--- src/rtl/mem_wb_if.sv ---
// MEM/WB stage bus: MEM-stage control and data in, write-back results out.
// Stall/flush travel with the bus so the pipeline controller drives them
// alongside the instruction it qualifies.
interface mem_wb_if #(
  parameter int P_RD_W = 5
);
  logic              i_stall;
  logic              i_flush;
  logic              i_mem_valid;
  logic [31:0]       i_mem_instr;
  logic              i_mem_rd_wren;
  logic [1:0]        i_mem_wb_sel;
  logic [31:0]       i_mem_alu_data;
  logic [31:0]       i_mem_pc_four;
  logic [31:0]       i_ld_data;
  logic              o_wb_valid;
  logic [P_RD_W-1:0] o_wb_rd_addr;
  logic              o_wb_rd_wren;
  logic [31:0]       o_wb_data;
  logic              o_misalign;

  modport master (
    output i_stall, i_flush, i_mem_valid, i_mem_instr, i_mem_rd_wren,
           i_mem_wb_sel, i_mem_alu_data, i_mem_pc_four, i_ld_data,
    input  o_wb_valid, o_wb_rd_addr, o_wb_rd_wren, o_wb_data, o_misalign
  );

  modport slave (
    input  i_stall, i_flush, i_mem_valid, i_mem_instr, i_mem_rd_wren,
           i_mem_wb_sel, i_mem_alu_data, i_mem_pc_four, i_ld_data,
    output o_wb_valid, o_wb_rd_addr, o_wb_rd_wren, o_wb_data, o_misalign
  );
endinterface

--- src/rtl/mem_wb_stage.sv ---
// MEM/WB pipeline register and load formatter. The LSU returns its word one
// cycle after the address, so the MEM-stage control is registered here and
// meets the load word in WB. Byte/half lanes are extracted and extended,
// misaligned loads are flagged (and their write suppressed), and the load
// word is captured on the first stalled edge so WB output stays stable even
// if the LSU moves on.
module mem_wb_stage #(
  parameter int P_HOLD_EN = 1,
  parameter int P_RD_W    = 5
) (
  input  logic     i_clk,
  input  logic     i_rst_n,
  mem_wb_if.slave  bus
);

  localparam logic [1:0] SEL_ALU  = 2'b00;
  localparam logic [1:0] SEL_LOAD = 2'b01;
  localparam logic [1:0] SEL_PC4  = 2'b10;

  localparam logic [2:0] F3_LB  = 3'b000;
  localparam logic [2:0] F3_LH  = 3'b001;
  localparam logic [2:0] F3_LW  = 3'b010;
  localparam logic [2:0] F3_LBU = 3'b100;
  localparam logic [2:0] F3_LHU = 3'b101;

  logic              valid_r;
  logic              rd_wren_r;
  logic [2:0]        funct3_r;
  logic [P_RD_W-1:0] rd_r;
  logic [1:0]        wb_sel_r;
  logic [31:0]       alu_r;
  logic [31:0]       pc4_r;
  logic [31:0]       hold_q_r;
  logic              hold_vld_r;

  logic [31:0]       ld_w_s;
  logic [7:0]        byte_s;
  logic [15:0]       half_s;
  logic [31:0]       fmt_s;
  logic              misalign_s;
  logic [31:0]       data_s;

  // Stage register: flush inserts a bubble, stall holds, otherwise capture MEM.
  always_ff @(posedge i_clk or negedge i_rst_n) begin
    if (!i_rst_n) begin
      valid_r   <= 1'b0;
      rd_wren_r <= 1'b0;
      funct3_r  <= 3'b000;
      rd_r      <= '0;
      wb_sel_r  <= 2'b00;
      alu_r     <= 32'h0000_0000;
      pc4_r     <= 32'h0000_0000;
    end else if (bus.i_flush) begin
      valid_r   <= 1'b0;
    end else if (!bus.i_stall) begin
      valid_r   <= bus.i_mem_valid;
      rd_wren_r <= bus.i_mem_rd_wren;
      funct3_r  <= bus.i_mem_instr[14:12];
      rd_r      <= bus.i_mem_instr[7 +: P_RD_W];
      wb_sel_r  <= bus.i_mem_wb_sel;
      alu_r     <= bus.i_mem_alu_data;
      pc4_r     <= bus.i_mem_pc_four;
    end else begin
      valid_r   <= valid_r;
    end
  end

  generate
    if (P_HOLD_EN != 0) begin : g_hold
      // Capture the load word on the first stalled edge of a WB load; release when the stall ends.
      always_ff @(posedge i_clk or negedge i_rst_n) begin
        if (!i_rst_n) begin
          hold_q_r   <= 32'h0000_0000;
          hold_vld_r <= 1'b0;
        end else if (bus.i_flush || !bus.i_stall) begin
          hold_vld_r <= 1'b0;
        end else if (valid_r && (wb_sel_r == SEL_LOAD) && !hold_vld_r) begin
          hold_q_r   <= bus.i_ld_data;
          hold_vld_r <= 1'b1;
        end else begin
          hold_vld_r <= hold_vld_r;
        end
      end
    end else begin : g_no_hold
      assign hold_q_r   = 32'h0000_0000;
      assign hold_vld_r = 1'b0;
    end
  endgenerate

  // Load formatting, misalignment detection and write-back selection.
  always_comb begin
    ld_w_s = hold_vld_r ? hold_q_r : bus.i_ld_data;

    case (alu_r[1:0])
      2'b00:   byte_s = ld_w_s[7:0];
      2'b01:   byte_s = ld_w_s[15:8];
      2'b10:   byte_s = ld_w_s[23:16];
      2'b11:   byte_s = ld_w_s[31:24];
      default: byte_s = ld_w_s[7:0];
    endcase

    half_s = alu_r[1] ? ld_w_s[31:16] : ld_w_s[15:0];

    case (funct3_r)
      F3_LB:   fmt_s = {{24{byte_s[7]}}, byte_s};
      F3_LH:   fmt_s = {{16{half_s[15]}}, half_s};
      F3_LW:   fmt_s = ld_w_s;
      F3_LBU:  fmt_s = {24'h00_0000, byte_s};
      F3_LHU:  fmt_s = {16'h0000, half_s};
      default: fmt_s = 32'h0000_0000;
    endcase

    // Only loads can be misaligned; byte loads never are.
    if (valid_r && (wb_sel_r == SEL_LOAD)) begin
      case (funct3_r)
        F3_LH, F3_LHU: misalign_s = alu_r[0];
        F3_LW:         misalign_s = (alu_r[1:0] != 2'b00);
        default:       misalign_s = 1'b0;
      endcase
    end else begin
      misalign_s = 1'b0;
    end

    case (wb_sel_r)
      SEL_ALU:  data_s = alu_r;
      SEL_LOAD: data_s = fmt_s;
      SEL_PC4:  data_s = pc4_r;
      default:  data_s = 32'h0000_0000;
    endcase
  end

  assign bus.o_wb_valid   = valid_r;
  assign bus.o_wb_data    = valid_r ? data_s : 32'h0000_0000;
  assign bus.o_wb_rd_addr = valid_r ? rd_r : '0;
  assign bus.o_wb_rd_wren = valid_r & rd_wren_r & (rd_r != '0) & ~misalign_s;
  assign bus.o_misalign   = misalign_s;

endmodule
--- src/flat_wrapper.sv ---
// flat-port wrapper written by rule: the top's interface ports become plain ports
module mem_wb_stage_flat 
#(
  parameter int P_HOLD_EN = 1,
  parameter int P_RD_W    = 5
)
  (i_clk, i_rst_n, bus_i_stall, bus_i_flush, bus_i_mem_valid, bus_i_mem_instr, bus_i_mem_rd_wren, bus_i_mem_wb_sel, bus_i_mem_alu_data, bus_i_mem_pc_four, bus_i_ld_data, bus_o_wb_valid, bus_o_wb_rd_addr, bus_o_wb_rd_wren, bus_o_wb_data, bus_o_misalign);
  mem_wb_if #(.P_RD_W(P_RD_W)) bus_i ();
  input  logic i_clk;
  input  logic i_rst_n;
  input wire logic [$bits(bus_i.i_stall)-1:0] bus_i_stall;
  input wire logic [$bits(bus_i.i_flush)-1:0] bus_i_flush;
  input wire logic [$bits(bus_i.i_mem_valid)-1:0] bus_i_mem_valid;
  input wire logic [$bits(bus_i.i_mem_instr)-1:0] bus_i_mem_instr;
  input wire logic [$bits(bus_i.i_mem_rd_wren)-1:0] bus_i_mem_rd_wren;
  input wire logic [$bits(bus_i.i_mem_wb_sel)-1:0] bus_i_mem_wb_sel;
  input wire logic [$bits(bus_i.i_mem_alu_data)-1:0] bus_i_mem_alu_data;
  input wire logic [$bits(bus_i.i_mem_pc_four)-1:0] bus_i_mem_pc_four;
  input wire logic [$bits(bus_i.i_ld_data)-1:0] bus_i_ld_data;
  output wire logic [$bits(bus_i.o_wb_valid)-1:0] bus_o_wb_valid;
  output wire logic [$bits(bus_i.o_wb_rd_addr)-1:0] bus_o_wb_rd_addr;
  output wire logic [$bits(bus_i.o_wb_rd_wren)-1:0] bus_o_wb_rd_wren;
  output wire logic [$bits(bus_i.o_wb_data)-1:0] bus_o_wb_data;
  output wire logic [$bits(bus_i.o_misalign)-1:0] bus_o_misalign;
  assign bus_i.i_stall = bus_i_stall;
  assign bus_i.i_flush = bus_i_flush;
  assign bus_i.i_mem_valid = bus_i_mem_valid;
  assign bus_i.i_mem_instr = bus_i_mem_instr;
  assign bus_i.i_mem_rd_wren = bus_i_mem_rd_wren;
  assign bus_i.i_mem_wb_sel = bus_i_mem_wb_sel;
  assign bus_i.i_mem_alu_data = bus_i_mem_alu_data;
  assign bus_i.i_mem_pc_four = bus_i_mem_pc_four;
  assign bus_i.i_ld_data = bus_i_ld_data;
  assign bus_o_wb_valid = bus_i.o_wb_valid;
  assign bus_o_wb_rd_addr = bus_i.o_wb_rd_addr;
  assign bus_o_wb_rd_wren = bus_i.o_wb_rd_wren;
  assign bus_o_wb_data = bus_i.o_wb_data;
  assign bus_o_misalign = bus_i.o_misalign;
  mem_wb_stage #(.P_HOLD_EN(P_HOLD_EN), .P_RD_W(P_RD_W)) u_core (.i_clk(i_clk), .i_rst_n(i_rst_n), .bus(bus_i));
endmodule
--- config.mk ---
export PLATFORM = ihp-sg13g2
export DESIGN_NAME = mem_wb_stage_flat
export DESIGN_NICKNAME = d
export VERILOG_FILES = /design/src/rtl/mem_wb_if.sv /design/src/rtl/mem_wb_stage.sv /design/src/flat_wrapper.sv
export SDC_FILE = /design/constraint.sdc
export NUM_CORES = 1
export LEC_CHECK = 0
export BUFFER_PORTS_ARGS = -buffer_cell sg13g2_buf_4
export CAP_MARGIN = 15
export CORE_AREA = 22 22 191 194
export CTS_BUF_LIST = sg13g2_buf_8 sg13g2_buf_16
export DETAILED_ROUTE_END_ITERATION = 12
export DIE_AREA = 0 0 213 216
export PLACE_DENSITY = 0.74
export SYNTH_ARGS = -nofsm -noshare
export SYNTH_HDL_FRONTEND = slang
export SYNTH_SLANG_ARGS = --single-unit
--- constraint.sdc ---
create_clock -name i_clk -period 1.1 [get_ports i_clk]
set_input_delay 0.22 -clock i_clk [delete_from_list [all_inputs] [get_ports i_clk]]
set_output_delay 0.22 -clock i_clk [all_outputs]
set_load 0.03 [all_outputs]
After elaboration in Yosys (flattened, before gate mapping)
Index checks and enable logic that the tools add are counted.
{"block": "op_classes", "eq_ne": 10, "n_mux": 13, "bitwise": 7, "reduce_logical": 14}
{"cell": "$pmux W32 S5", "count": 1}
{"cell": "$pmux W32 S3", "count": 1}
{"cell": "$mux W32", "count": 2}
{"cell": "$pmux W8 S4", "count": 1}
{"cell": "$mux W16", "count": 1}
{"cell": "$eq A2 B2 Y1 const B", "count": 3}
{"cell": "$eq A3 B3 Y1 const B", "count": 2}
{"cell": "$mux W1", "count": 5}
{"cell": "$mux W5", "count": 1}
{"cell": "$reduce_bool A5 Y1", "count": 1}
{"cell": "$eq A2 B1 Y1 const B", "count": 2}
{"cell": "$logic_not A2 Y1", "count": 2}
{"cell": "$not A1 Y1", "count": 4}
{"cell": "$reduce_and A2 Y1", "count": 2}
{"cell": "$reduce_bool A2 Y1", "count": 2}
{"cell": "$and A1 B1 Y1", "count": 3}
{"cell": "$eq A3 B1 Y1 const B", "count": 1}
{"cell": "$eq A3 B2 Y1 const B", "count": 1}
{"cell": "$logic_not A3 Y1", "count": 1}
{"cell": "$logic_and A1 B1 Y1", "count": 2}
{"cell": "$logic_not A1 Y1", "count": 2}
{"cell": "$ne A2 B1 Y1 const B", "count": 1}
{"cell": "$pmux W1 S2", "count": 1}
{"cell": "$reduce_or A2 Y1", "count": 1}
{"cell": "$logic_or A1 B1 Y1", "count": 1}
{"block": "totals", "register_bits": 109, "out_inout_bits": 40}

Logic depth before layout (Yosys ltp)
Gate-level depths: netlist of the first run.
{"block": "depth", "ltp_word": 6, "mapped_depth": 8, "depth_no_buf": 5}

Worst setup path after synthesis of the first run
No wires, ideal clock.
{"block": "synth_timing", "path_kind": "register to output", "start": "reg u_core.valid_r, in the netlist u_core.bus.o_wb_valid", "end": "out bus_o_wb_rd_wren", "t_arrival_ps": 1107, "required_time_ps": 880, "setup_slack_ps": -227, "path_stages_with_launch": 6, "path_buffers": 2, "path_cell_list": "dfrbpq_1 buf_2 nand2_2 buf_1 a21oi_1 nor2_1"}
{"block": "synth_via", "elab_chain_cells": 4, "elab_cells_between_ends": 6, "cone_classes": "mux (1); bitwise (4); reduce/logical (1)"}
{"element": "start, declared", "line_no": "mem_wb_stage.sv:26", "rtl": "logic valid_r;"}
{"element": "start signal, assigned", "line_no": "mem_wb_stage.sv:56", "rtl": "valid_r <= bus.i_mem_valid;"}
{"element": "start signal, assigned", "line_no": "mem_wb_stage.sv:64", "rtl": "valid_r <= valid_r;"}
{"element": "$logic_and A1 B1 Y1", "line_no": "mem_wb_stage.sv:114", "rtl": "if (valid_r && (wb_sel_r == SEL_LOAD)) begin"}
{"element": "$mux W1", "line_no": "mem_wb_stage.sv:114"}
{"element": "named net bus_o_misalign", "line_no": "flat_wrapper.sv:24", "rtl": "output wire logic [$bits(bus_i.o_misalign)-1:0] bus_o_misalign;"}
{"element": "$not A1 Y1", "line_no": "mem_wb_stage.sv:135", "rtl": "assign bus.o_wb_rd_wren = valid_r & rd_wren_r & (rd_r != '0) & ~misalign_s;"}
{"element": "$and A1 B1 Y1", "line_no": "mem_wb_stage.sv:135"}
{"element": "end, declared", "line_no": "flat_wrapper.sv:22", "rtl": "output wire logic [$bits(bus_i.o_wb_rd_wren)-1:0] bus_o_wb_rd_wren;"}
The timed path passes the listed nets, and every way through them passes these cells.

Final worst setup path of the first run
{"block": "layout_timing", "start": "reg u_core.hold_vld_r", "end": "out bus_o_wb_data[8]"}
{"block": "layout_via", "elab_chain_cells": 5, "elab_cells_between_ends": 6, "cone_classes": "mux (6)"}
{"element": "start, declared", "line_no": "mem_wb_stage.sv:34", "rtl": "logic hold_vld_r;"}
{"element": "start signal, assigned", "line_no": "mem_wb_stage.sv:81", "rtl": "hold_vld_r <= hold_vld_r;"}
{"element": "$mux W32 *", "line_no": "mem_wb_stage.sv:92", "rtl": "ld_w_s = hold_vld_r ? hold_q_r : bus.i_ld_data;"}
{"element": "$pmux W8 S4 or $mux W16 (tied branches)", "line_no": "mem_wb_stage.sv:94, mem_wb_stage.sv:102"}
{"element": "$pmux W32 S5 *", "line_no": "mem_wb_stage.sv:104", "rtl": "case (funct3_r)"}
{"element": "$pmux W32 S3 *", "line_no": "mem_wb_stage.sv:124", "rtl": "case (wb_sel_r)"}
{"element": "$mux W32 *", "line_no": "mem_wb_stage.sv:133", "rtl": "assign bus.o_wb_data = valid_r ? data_s : 32'h0000_0000;"}
{"element": "end, declared", "line_no": "flat_wrapper.sv:23", "rtl": "output wire logic [$bits(bus_i.o_wb_data)-1:0] bus_o_wb_data;"}
Mark *: on every way between the ends. The rest lies on a longest branch, timed or not.

==> results list, run 1 <==
- 0 antenna diodes ended up in the layout.
* Final critical path time including I/O delays and setup: 1.68 ns
- Clock latency on the worst-skew pair: 0.30 ns
- Leakage power summed over all cells: 967 nW
- Endpoint with the worst hold slack: u_core.bus.o_wb_valid$_DFFE_PN0P_
- Hold violation total from the final report: 0
- Share of the core filled with cells: 55.8%
* GR Util All Layers: 8.18%
- Critical-path top delay cell: sg13g2_dfrbpq_2
* Top-Level Pins: 176
* Fraction of synthesized cell area in xor and xnor cells: 0%
- Tap cell count: 0
- Sinks on the clock net: 109
- Across the VDD grid, the largest voltage drop is 7.93 mV.
- Data arrives at the worst endpoint at 1.46 ns.
- Buffers inserted during clock tree synthesis total 17.
* Register-to-Register Setup Slack: -0.06 ns
* Highest metal layer with signal wires: Metal5
* Vertical extent of the die: 216 um
- PD cells: 761 nW/um^2
- Highest net fanout along the worst path: 8
* Yosys warning count: 1
* Number of nets produced by synthesis: 657
- Critical R2R Launch: u_core.wb_sel_r[1]$_DFFE_PN0P_
- Number of global-route vias before repair: 5467
- Layout overhead on the synthesized area: 46.5%
* Crit end category: output port
* Finish-stage setup viols: 66
* Hold Crit Depth: 2
- Sequential-to-total area share from yosys stat: 48.9%
- Max capacitance violation total: 0
- Depth of the CTS H-tree: 4
* Peak per-stage delay on the critical path: 0.23 ns
- Fin worst setup slack: -0.582 ns
* Cell area after technology mapping: 10900 sq um
- Antenna violations before repair: 0
- Worst reg2reg endpoint: u_core.hold_q_r[21]$_DFFE_PN0P_
- Power comes to 12.2 mW.
- In this run the cell area measured after placement is 14300 sq um.
- The netlist uses 29 different library cells.
- Commonest cells after routing, fill and taps aside: sg13g2_mux2_1, sg13g2_buf_4, sg13g2_dfrbpq_1, sg13g2_buf_1, sg13g2_buf_8
- The first routing iteration left 339 violations.
* Number of input and output port buffers inserted: 151
* WL Metal2: 14800 um
- Final instance area: 16000 sq um
- Worst-margin pin slew: 0.246 ns
- Measured against the total synthesized area, the mux share comes to 28.6%.
- The routed layout has 5127 vias.
- Relative max-transition margin: 90.2%
* Failing checks: max-fanout violations, negative setup slack
* Final Non-Filler Cells: 809
- Area fraction in and, or, nand and nor cells after synthesis: 7.08%
- Initial Utilization: 38.1%
* Post-Place Worst Slack: -0.343 ns
- The floorplan has 45 rows.
* Detailed-router iteration count before antenna repair: 4
- The count of nets left with antenna violations once routing finished came out at 0.
* Die span in x: 213 um
- Largest net degree at the start of global routing: 17
- In the final design database the tool counted 932 nets.
- In the final timing run, aggregate negative setup slack is -18.71 ns.
* Routed length on Metal4: 1290 um
- For this design, the CTS-stage hold fixing added 0 buffers.
* Critical path origin: u_core.hold_vld_r$_DFFE_PN0P_
- Hold is met by 0.0579 ns.
- The post-route netlist has 36.7% of its cells at a drive strength greater than 1.
- The first global-routing pass estimated 41600 um of wire.
- For this run, design rule violations remaining after detail routing come to 0.
* Post-CTS clock slew at the launch and capture registers of the worst setup and hold paths: 0.03 ns
- Critical path startpoint category: flop
* Worst hold path type: primary input to flop
- The die covers 46000 sq um.
- Routability congestion estimate from global placement: 0.589
- By instance count, the cell type seen most on the critical path is sg13g2_buf_8.
- Worst clock skew: 0.00231 ns
- Dividing the detail-routed via count by the number of cells gives 6.34.
- After detailed routing, the average wire length per cell comes to 35.2 um.
- The run finished, with violations left.
- Leftover overflow at the end of global routing: 0
- Data on the critical path is required at its endpoint by 0.88 ns.
* Ratio of final minimum period to clock period: 153%
- Yosys reg bits: 109
- After synthesis, the largest family of logic cells by area is multiplexers.
* Most common cell after layout, fill and taps aside: sg13g2_mux2_1
- Clock Root Buffer: sg13g2_buf_8
- Setup repair after global routing could not meet its margin everywhere.
- The critical path is of the flop to output port type.
* Count of placed standard cells including taps: 764
- TritonCTS clock tree: built
- Worst r2r path cells: 8
* Final number of max-transition violations: 0
* Metal3 layer wire length in the routed design: 12400 um
- HP Start: bus_i_flush
- The synthesized netlist devotes 10.7% of its cell area to compound gates.
- The region available for standard cell placement spans 28700 sq um.
- Summed over all layers, the routed wires come to 28500 um.
* Maximum clock frequency: 0.594 GHz
- Pins over their fanout limit: 1
- Synthesized area divided by synthesized cell count: 21.0 sq um
- Clock tree buffer depth: 2
- After legalization and detailed placement, the total HPWL measured 23300 um.
* Number of standard cells after synthesis: 521
- Walking the worst path, the cells encountered are buf_8 > buf_16 > buf_1 > mux2_1 > a22oi_1 > o21ai_1 > nand2b_2 > buf_8.
[timing repair]
item                                    CTS  global route
endpoints found under the setup margin   71            72
pin swaps                                20             9
setup buffers                            12             4
gates resized for setup                  67            23
[logic make-up after synthesis]
| group | count (synthesis) |
|---|---|
| flip-flops | 109 |
| buffers and inverters | 51 |
| multiplexers | 163 |
| AO/OA/AOI/OAI | 110 |
| AND/OR/NAND/NOR | 88 |
[cell usage after synthesis]
cell type,number,area share (%)
sg13g2_nor2b_2,1,0.12
sg13g2_nor2_2,2,0.20
sg13g2_mux4_1,8,2.8
sg13g2_o21ai_1,19,1.6
sg13g2_and3_1,1,0.12
sg13g2_nand2_1,19,1.3
sg13g2_a22oi_1,17,1.7
sg13g2_nand2b_1,20,1.7
sg13g2_inv_2,1,0.066
sg13g2_a21o_1,1,0.12
sg13g2_a21oi_2,10,1.3
sg13g2_inv_1,3,0.15
sg13g2_dfrbpq_1,109,49
sg13g2_nor2_1,19,1.3
sg13g2_mux2_1,153,25
sg13g2_buf_1,27,1.8
sg13g2_mux2_2,2,0.37
sg13g2_nor2b_1,4,0.33
sg13g2_nand3_1,2,0.17
sg13g2_a21oi_1,47,3.9
sg13g2_a221oi_1,16,2.1
sg13g2_nand2_2,2,0.20
sg13g2_and2_1,14,1.2
sg13g2_nor4_2,1,0.20
sg13g2_buf_2,12,1.0
sg13g2_buf_8,7,1.5
sg13g2_buf_4,1,0.13
sg13g2_nor3_2,2,0.30
sg13g2_nor4_1,1,0.10
[how the worst max path moves through the flow]
stage / endpoint / cells after the start / slack (ns)
2_1_floorplan: bus_o_wb_data[23] / 7 / -0.16
5_1_grt: bus_o_wb_data[11] / 7 / -0.67
4_1_cts: bus_o_wb_data[11] / 7 / -0.56
3_3_place_gp: bus_o_wb_data[14] / 5 / -0.32
3_5_place_dp: bus_o_wb_data[11] / 5 / -0.34
6_report: bus_o_wb_data[8] / 8 / -0.58
[critical path, delay by kind of cell (launching register included)]
| family | cells | cell delay [ns] |
|---|---|---|
| flip-flops | 1 | 0.23 |
| buffers and inverters | 4 | 0.37 |
| multiplexers | 1 | 0.20 |
| AND/OR/NAND/NOR | 1 | 0.13 |
| AO/OA/AOI/OAI | 2 | 0.25 |
[registers in the layout, summed over array words and instances, names as in the netlist, 2 cells and up]
name	cells
u_core.funct3_r	3
u_core.rd_r	5
u_core.wb_sel_r	2
u_core.alu_r	32
u_core.hold_q_r	32
u_core.pc4_r	32
[power breakdown]
part | switching, mW | internal (mW) | total, mW
combinational | 0.938 | 1.37 | 2.30
sequential | 0.285 | 6.18 | 6.47
clock | 1.18 | 2.22 | 3.40
[metal layers]
metal	global-route usage [%]	vias up
Metal4	0.380	4
Metal3	12.7	167
Metal2	20.4	2400
Metal1	-	2556
Metal5	0	-
[cell type report]
cell class	count	area, sq um
Clock buffer	17	749
Clock inverter	15	81.6
Fill cell	1444	12700
Inverter	4	39.9
Multi-Input combinational cell	361	5170
Sequential cell	109	5350
Timing Repair Buffer	303	4600
(Power assumes the default switching activity.)
==> inputs of run 2 (changes only) <==
Settings changed: CORE_AREA 22 22 191 194 to 22 22 173 176, CTS_BUF_LIST sg13g2_buf_8 sg13g2_buf_16 to default, DIE_AREA 0 0 213 216 to 0 0 195 198, GPL_ROUTABILITY_DRIVEN from default to 0, PLACE_DENSITY 0.74 to 0.87.
==> run 2 against run 1 <==
Net effect: the flow still finishes with violations (max-fanout violations, negative setup slack); combinational power decreased by 7%; final area shrank 2.7%; sequential share of layout area rose by 0.92 points; sequential power hardly changed; critical path type unchanged; largest power group unchanged.
==> results list, run 2 (synthesis gave the netlist of run 1 again) <==
* Required @ worst endpoint: 0.88 ns (about the same)
- Top-Level Pins: 176 (unchanged)
- Sinks on the clock net: 109 (unchanged)
* Post-DR wirelength/cell: 34.8 um (was 35.2 um)
- Switching Share: 19.5% (was 19.7%)
* Unrepaired setup endpoints after global routing: true (unchanged)
- The total grt overflow was 0 (unchanged).
* Sequential power share: 53.6% (was 53.2%)
- The horizontal die dimension is 195 um (was 213 um).
* TritonCTS clock tree: built (unchanged)
* Clock tree buffer depth: 2 (unchanged)
- The CTS H-tree depth is 4 (unchanged).
- The number of routed nets with antenna violations was 0 (unchanged).
* Number of buffers created by CTS: 17 (unchanged)
* Clock Root Buffer: sg13g2_buf_8 (unchanged)
- The setup slack after layout was -0.571 ns (was -0.582 ns).
- Highest net fanout along the worst path: 8 (unchanged)
* Detailed-router iteration count before antenna repair: 4 (unchanged)
- The number of max-fanout violations in the final report was 1 (unchanged).
- The maximum number of pins on one net before global-route repair was 17 (unchanged).
- Clock latency on the worst-skew pair: 0.30 ns (about the same)
* Net count, final: 920 (was 932)
* Count of placed standard cells including taps: 757 (was 764)
- Vias after detailed routing: 5041 (was 5127)
* Hold violation total from the final report: 0 (unchanged)
* Relative max-transition margin: 90.0% (was 90.2%)
* Layout cell share with drive strength beyond 1: 37.1% (was 36.7%)
- Overall power of the completed layout: 12.1 mW (was 12.2 mW)
* Part of the power in the clock network: 28.7% (was 27.9%)
- The leading cell type in the layout, fill and taps excluded is sg13g2_mux2_1 (unchanged).
- The detailed-route vias per instance was 6.32 (was 6.34).
- The number of input and output port buffers inserted is 151 (unchanged).
* Filler instances: 1001 (was 1444)
- Commonest cells after routing, fill and taps aside: sg13g2_mux2_1, sg13g2_buf_4, sg13g2_dfrbpq_1, sg13g2_buf_1, sg13g2_buf_8 (unchanged).
* PD cells: 777 nW/um^2 (was 761 nW/um^2)
- Worst clock skew: 0.00468 ns (was 0.00231 ns)
- Final Non-Filler Cells: 797 (was 809)
- Share of the core filled with cells: 68.3% (was 55.8%)
- Antenna violations before repair: 0 (unchanged)
* Crit Path Class: flop to output port (unchanged)
- WL final: 27700 um (was 28500 um)
* CP arrival: 1.45 ns (was 1.46 ns)
- The total DRC errors in the routed layout was 0 (unchanged).
- Ratio of final minimum period to clock period: 152% (was 153%)
* Global-route wire length before repair: 41300 um (was 41600 um)
* Critical path startpoint category: flop (unchanged)
- Failing checks: max-fanout violations, negative setup slack (unchanged)
- The die area is 38600 sq um (was 46000 sq um).
- The maximum clock rate came to 0.598 GHz (was 0.594 GHz).
- The internal power consumption is 9.74 mW (was 9.77 mW).
- GR Util All Layers: 9.57% (was 8.18%)
- The floorplan row count came to 40 (was 45).
- The reported net switching power is 2.36 mW (was 2.40 mW).
- The leakage component of the power came to 618 nW (was 967 nW).
- The height of the die is 198 um (was 216 um).
- The peak ir drop on the vdd network was 16.2 mV (was 7.93 mV).
- Initial Utilization: 47.9% (was 38.1%)
- Number of global-route vias before repair: 5394 (was 5467)
* Crit end category: output port (unchanged)
- The number of max-cap violations is 0 (unchanged).
- Layout overhead on the synthesized area: 42.6% (was 46.5%)
* Area taken by flip-flops and latches: 5350 sq um (unchanged)
- Core area: 22800 sq um (was 28700 sq um)
- Worst-margin pin slew: 0.251 ns (was 0.246 ns)
* Placed wire-length estimate after detailed placement: 22500 um (was 23300 um)
- Diode count: 0 (unchanged)
* Final critical path time including I/O delays and setup: 1.67 ns (was 1.68 ns)
- The type of the most critical hold path was primary input to flop (unchanged).
- The final max-slew violation count came to 0 (unchanged).
- The number of hold buffers added after CTS came to 0 (unchanged).
* Starting DRC count in detailed routing: 285 (was 339)
- Combined area of the multi-input logic cells: 5170 sq um (about the same)
* Post-CTS clock slew at the launch and capture registers of the worst setup and hold paths: 0.03 ns (about the same)
- The power share of the combinational group was 17.8% (was 18.9%).
- Biggest regs: u_core.alu_r (32), u_core.hold_q_r (32), u_core.pc4_r (32) (unchanged).
* Finish-stage setup viols: 66 (unchanged)
- Outcome: finished, violations left (unchanged)
- The tap cell instance count is 0 (unchanged).
- Final-layout setup total negative slack: -19.09 ns (was -18.71 ns)
-- run 2: cell count changes in the layout (fill, tap and decap cells not counted), sizes merged --
cell / delta
inv: -12
-- run 2: critical path, stage by stage, from the launching register on --
cell	delay (ns)
sg13g2_dfrbpq_2	0.24
sg13g2_mux2_2	0.23
sg13g2_mux4_1	0.24
sg13g2_nand2_2	0.08
sg13g2_buf_8	0.11
sg13g2_buf_16	0.08
sg13g2_a21oi_2	0.07
sg13g2_buf_8	0.11
-- run 2: area by class of cell --
cell class                      instances  share of cell area [%]
Timing Repair Buffer                  291                    26.7
Multi-Input combinational cell        361                    33.2
Inverter                                4                   0.187
Clock inverter                          3                   0.105
Clock buffer                           29                    5.38
Sequential cell                       109                    34.4
-- run 2: layer usage --
metal   up-vias  GRT usage, %  wire length [um]
Metal1     2538             -                 -
Metal5        -             0                 0
Metal4        0         0.895              1590
Metal2     2324          24.8             14800
Metal3      179          14.0             11300
-- run 2: timing repair --
| item | CTS | global route |
|---|---|---|
| gates resized for setup | 45 | 23 |
| setup buffers | 10 | 2 |
| setup endpoints to repair | 70 | 71 |
| pin swaps | 19 | 18 |
-- run 2: final timing paths --
kind                                                start                           endpoint  slack, ns  depth (start not counted)
max                         u_core.hold_vld_r$_DFFE_PN0P_                  bus_o_wb_data[17]      -0.57                          7
min                                           bus_i_flush  u_core.bus.o_wb_valid$_DFFE_PN0P_       0.06                          2
max reg2reg                u_core.wb_sel_r[1]$_DFFE_PN0P_    u_core.hold_q_r[29]$_DFFE_PN0P_      -0.07                          8
min reg2reg                   u_core.alu_r[7]$_DFFE_PN0P_        u_core.alu_r[7]$_DFFE_PN0P_       0.32                          1
max in group asynchronous                         i_rst_n     u_core.hold_q_r[4]$_DFFE_PN0P_       0.61                          3
min in group asynchronous                         i_rst_n    u_core.hold_q_r[12]$_DFFE_PN0P_       0.15                          1
-- run 2: through the flow --
stage          hold slack, ns  worst slack, ns  area, sq um
2_1_floorplan           0.273           -0.158        11100
3_3_place_gp            0.308           -0.297        14200
3_5_place_dp            0.309           -0.362        14200
4_1_cts                0.0405           -0.556        15400
5_1_grt                0.0475           -0.640        15600
6_report               0.0645           -0.571        15600
-- run 2: power by group through the flow --
| stage | Clock [mW] | Combinational (mW) | Sequential (mW) |
|---|---|---|---|
| final | 3.47 | 2.15 | 6.48 |
| after global routing | 3.65 | 2.30 | 6.53 |
| after CTS | 3.50 | 2.10 | 6.47 |
| after detailed placement | 0 | 2.04 | 6.50 |
| after global placement | 0 | 1.98 | 6.47 |
| after floorplan | 0 | 1.21 | 6.38 |
==> inputs of run 3 (changes only) <==
Settings changed: ABC_AREA from default to 1, CORE_AREA 22 22 173 176 to 22 22 172 175, DIE_AREA 0 0 195 198 to 0 0 194 197, PLACE_DENSITY 0.87 to 0.78.
==> run 3 against run 2 <==
Net effect: the run still ends with max-fanout violations, negative setup slack unresolved; sequential share of layout area down 1.1 points; area after synthesis shrank 0.33%; power barely moved; wire length rose by 5.8%; combinational power hardly changed; cell count up 26%; worst setup slack got worse by 0.084 ns; sequential cell count is the same; via count grew 19%; critical endpoint is now bus_o_wb_data[9]; critical path depth grew 6.
==> results list, run 3 <==
- The worst-case clock buffer depth was 2 (unchanged).
- Final instance area: 16100 sq um (was 15600 sq um)
* PD cells: 752 nW/um^2 (was 777 nW/um^2)
- Yosys reg bits: 109 (unchanged)
- The worst clock skew on the final layout was 0.0170 ns (was 0.00468 ns).
- Biggest regs: u_core.alu_r (32), u_core.hold_q_r (32), u_core.pc4_r (32) (unchanged)
- Worst r2r path cells: 10 (was 8)
- Unrepaired setup endpoints after global routing: true (unchanged).
* Most common cell after layout, fill and taps aside: sg13g2_buf_1 (was sg13g2_mux2_1)
- The count of routing violations after the opening detailed-route iteration is 402 (was 285).
* Number of buffers created by CTS: 17 (unchanged)
* Maximum clock frequency: 0.570 GHz (was 0.598 GHz)
- The number of vias after detailed routing was 5989 (was 5041).
* Register-to-Register Setup Slack: -0.03 ns (was -0.07 ns)
- The tap cell instance count is 0 (unchanged).
- Endpoint with the worst hold slack: u_core.alu_r[1]$_DFFE_PN0P_ (was u_core.bus.o_wb_valid$_DFFE_PN0P_)
- The required time reported for the critical path endpoint is 0.88 ns (about the same).
* Max capacitance violation total: 0 (unchanged)
* Top-area cell type share of the netlist area: 49.1% (was 48.9%)
- Routed Antenna Nets: 0 (unchanged)
- Failing checks: max-fanout violations, negative setup slack (unchanged).
- The clock-pin slew on the worst setup and hold paths came to 0.03 ns (about the same).
* Number of global-route vias before repair: 6150 (was 5394)
* Number of nets produced by synthesis: 802 (was 657)
- The die area was 38200 sq um (was 38600 sq um).
* Worst supply voltage drop on vdd: 29.8 mV (was 16.2 mV)
- The initial antenna violation count is 0 (unchanged).
* Final number of max-transition violations: 0 (unchanged)
* Core area: 22600 sq um (was 22800 sq um)
- The detailed-route vias per instance came to 5.95 (was 6.32).
- Filler instances: 995 (was 1001)
- Final Non-Filler Cells: 1007 (was 797)
- The leakage component of the power came to 577 nW (was 618 nW).
- Global-route wire length before repair: 43700 um (was 41300 um)
- The synthesized area was 10900 sq um (about the same).
- The dominant cell by count in the synthesized netlist was sg13g2_nand2_1 (was sg13g2_mux2_1).
* Number of remaining DRC errors: 0 (unchanged)
- Highest net fanout along the worst path: 6 (was 8)
* Final critical path time including I/O delays and setup: 1.76 ns (was 1.67 ns)
- The horizontal die dimension was 194 um (was 195 um).
- Routed length on Metal4: 1420 um (was 1590 um)
- Commonest cells in the synthesized netlist: sg13g2_nand2_1, sg13g2_dfrbpq_1, sg13g2_mux2_1, sg13g2_o21ai_1 (was sg13g2_mux2_1, sg13g2_dfrbpq_1, sg13g2_a21oi_1).
* Crit end category: output port (unchanged)
- The setup-violating endpoint count in the final report is 41 (was 66).
- Top area cells in the synthesized netlist: sg13g2_dfrbpq_1, sg13g2_mux2_1, sg13g2_nand2_1, sg13g2_o21ai_1, sg13g2_a22oi_1 (was sg13g2_dfrbpq_1, sg13g2_mux2_1, sg13g2_a21oi_1, sg13g2_mux4_1, sg13g2_a221oi_1).
- The worst hold path depth came to 3 (was 2).
* Fin worst setup slack: -0.655 ns (was -0.571 ns)
* Ratio of final minimum period to clock period: 160% (was 152%)
- Number of placement rows: 40 (unchanged)
- TritonCTS clock tree: built (unchanged)
* Metal3 layer wire length in the routed design: 12600 um (was 11300 um)
- The count of different cell masters after synthesis came to 28 (was 29).
- The clock insertion delay at the later pin of the skew report was 0.31 ns (was 0.30 ns).
- The worst flop-to-flop path startpoint is u_core.hold_vld_r$_DFFE_PN0P_ (was u_core.wb_sel_r[1]$_DFFE_PN0P_).
- CP arrival: 1.54 ns (was 1.45 ns)
* Worst hold path type: primary input to flop (unchanged)
- Clock Root Buffer: sg13g2_buf_8 (unchanged)
- The height of the die was 197 um (was 198 um).
- Sinks on the clock net: 109 (unchanged)
- Yosys warning count: 1 (unchanged)
- The detail-routed net length per standard cell came to 29.1 um (was 34.8 um).
* Count of placed standard cells including taps: 951 (was 757)
- The worst max-slew margin expressed relative to the limit is 89.9% (was 90.0%).
- The number of input and output port buffers inserted is 151 (unchanged).
- The count of mapped cells out of synthesis was 666 (was 521).
* Depth of the CTS H-tree: 4 (unchanged)
- The layout net count is 1131 (was 920).
* Pins over their fanout limit: 1 (unchanged)
* Outcome: finished, violations left (unchanged)
- The worst reg2reg path endpoint is u_core.hold_q_r[2]$_DFFE_PN0P_ (was u_core.hold_q_r[29]$_DFFE_PN0P_).
* WL Metal2: 15300 um (was 14800 um)
- Synthesized area divided by synthesized cell count: 16.3 sq um (was 21.0 sq um)
* Detailed-router iteration count before antenna repair: 4 (unchanged)
* Placed wire-length estimate after detailed placement: 23400 um (was 22500 um)
- The total grt overflow was 0 (unchanged).
- GR Util All Layers: 10.2% (was 9.57%)
* Hold violation total from the final report: 0 (unchanged)
- The fraction of final layout cells with drive strength greater than 1 is 33.2% (was 37.1%).
- The hold path startpoint is bus_i_mem_alu_data[1] (was bus_i_flush).
- WL final: 29400 um (was 27700 um)
- Initial Utilization: 48.0% (was 47.9%)
* Post-DP Area: 14400 sq um (was 14200 sq um)
- Commonest cells after routing, fill and taps aside: sg13g2_buf_1, sg13g2_buf_4, sg13g2_nand2_1, sg13g2_dfrbpq_1 (was sg13g2_mux2_1, sg13g2_buf_4, sg13g2_dfrbpq_1, sg13g2_buf_1, sg13g2_buf_8)
- The area growth from synthesis to final layout was 47.8% (was 42.6%).
- The boundary pin count came to 176 (unchanged).
- Prevailing post-synth register cell: sg13g2_dfrbpq_1 (unchanged)
- Diode count: 0 (unchanged)
* Crit Path Class: flop to output port (unchanged)
- The worst-margin pin slew is 0.253 ns (was 0.251 ns).
* Sequential-to-total area share from yosys stat: 49.1% (was 48.9%)
- Critical path startpoint category: flop (unchanged)
- Largest net degree at the start of global routing: 17 (unchanged)
- Cell accounting for the most synthesized area: sg13g2_dfrbpq_1 (unchanged)
-- run 3: cell count changes after synthesis, moves of 16 or more --
cell             previous run  this run
sg13g2_a21oi_1             47        13
sg13g2_a221oi_1            16         0
sg13g2_a22oi_1             17        41
sg13g2_inv_1                3        41
sg13g2_mux2_1             153        74
sg13g2_nand2_1             19       181
sg13g2_nand3_1              2        26
sg13g2_o21ai_1             19        74
-- run 3: layout make-up --
class,instances,area [sq um],share of cell area (%)
Timing Repair Buffer,355,4660,29.0
Clock inverter,3,16.3,0.102
Clock buffer,28,829,5.16
Sequential cell,109,5350,33.3
Inverter,47,307,1.91
Multi-Input combinational cell,465,4920,30.6
-- run 3: logic make-up after synthesis --
family                 count (synthesis)  synth area share, %
AO/OA/AOI/OAI                        129                 11.5
buffers and inverters                 92                 8.04
flip-flops                           109                 49.1
AND/OR/NAND/NOR                      262                 19.0
multiplexers                          74                 12.3
-- run 3: critical path, stage by stage (launching register included) --
cell	delay, ns
sg13g2_dfrbpq_2	0.20
sg13g2_buf_8	0.09
sg13g2_inv_8	0.03
sg13g2_nand2_2	0.06
sg13g2_a21oi_2	0.08
sg13g2_nor2_2	0.05
sg13g2_nand2_2	0.04
sg13g2_nand3_1	0.14
sg13g2_buf_8	0.13
sg13g2_buf_2	0.08
sg13g2_nand2_2	0.03
sg13g2_nand2_2	0.05
sg13g2_o21ai_1	0.08
sg13g2_buf_4	0.16
-- run 3: metal layers --
metal	track usage (%)	share of wire, %
Metal2	25.7	52
Metal3	15.7	43
Metal4	0.384	4.8
Metal5	0	0.014
-- run 3: repair_timing --
action	4_1_cts	5_1_grt
setup buffers	15	13
pin swaps	23	22
resized for setup	62	40
endpoints found under the hold margin	0	0
hold buffers	0	0
endpoints found under the setup margin	41	69
-- run 3: how the worst max path moves through the flow --
| stage | startpoint | endpoint | slack (ns) | cells after the start |
|---|---|---|---|---|
| after floorplan | u_core.alu_r[1]$_DFFE_PN0P_ | bus_o_wb_data[13] | -0.11 | 12 |
| after global placement | u_core.hold_vld_r$_DFFE_PN0P_ | bus_o_wb_data[28] | -0.29 | 13 |
| after detailed placement | u_core.hold_vld_r$_DFFE_PN0P_ | bus_o_wb_data[1] | -0.46 | 13 |
| after CTS | u_core.hold_vld_r$_DFFE_PN0P_ | bus_o_wb_data[5] | -0.62 | 13 |
| after global routing | u_core.hold_vld_r$_DFFE_PN0P_ | bus_o_wb_data[9] | -0.77 | 13 |
| final | u_core.hold_vld_r$_DFFE_PN0P_ | bus_o_wb_data[9] | -0.66 | 13 |
-- run 3: metrics by stage --
| step | power [mW] | TNS [ns] | utilization [%] | hold WS [ns] | setup WS [ns] |
|---|---|---|---|---|---|
| final | 12.1 | -19.91 | 71.0 | 0.0738 | -0.655 |
| after global routing | 12.5 | -25.94 | 71.0 | 0.0283 | -0.772 |
| after CTS | 12.0 | -19.18 | 69.4 | 0.0715 | -0.616 |
| after detailed placement | 8.41 | -11.22 | 63.4 | 0.285 | -0.459 |
| after global placement | 8.31 | -8.60 | 63.3 | 0.277 | -0.293 |
| after floorplan | 7.48 | -2.21 | - | 0.268 | -0.105 |
-- run 3: where the power goes --
part,switching [mW],internal (mW)
Clock,1.19,2.30
Combinational,1.00,1.14
Sequential,0.280,6.18
Total,2.47,9.62
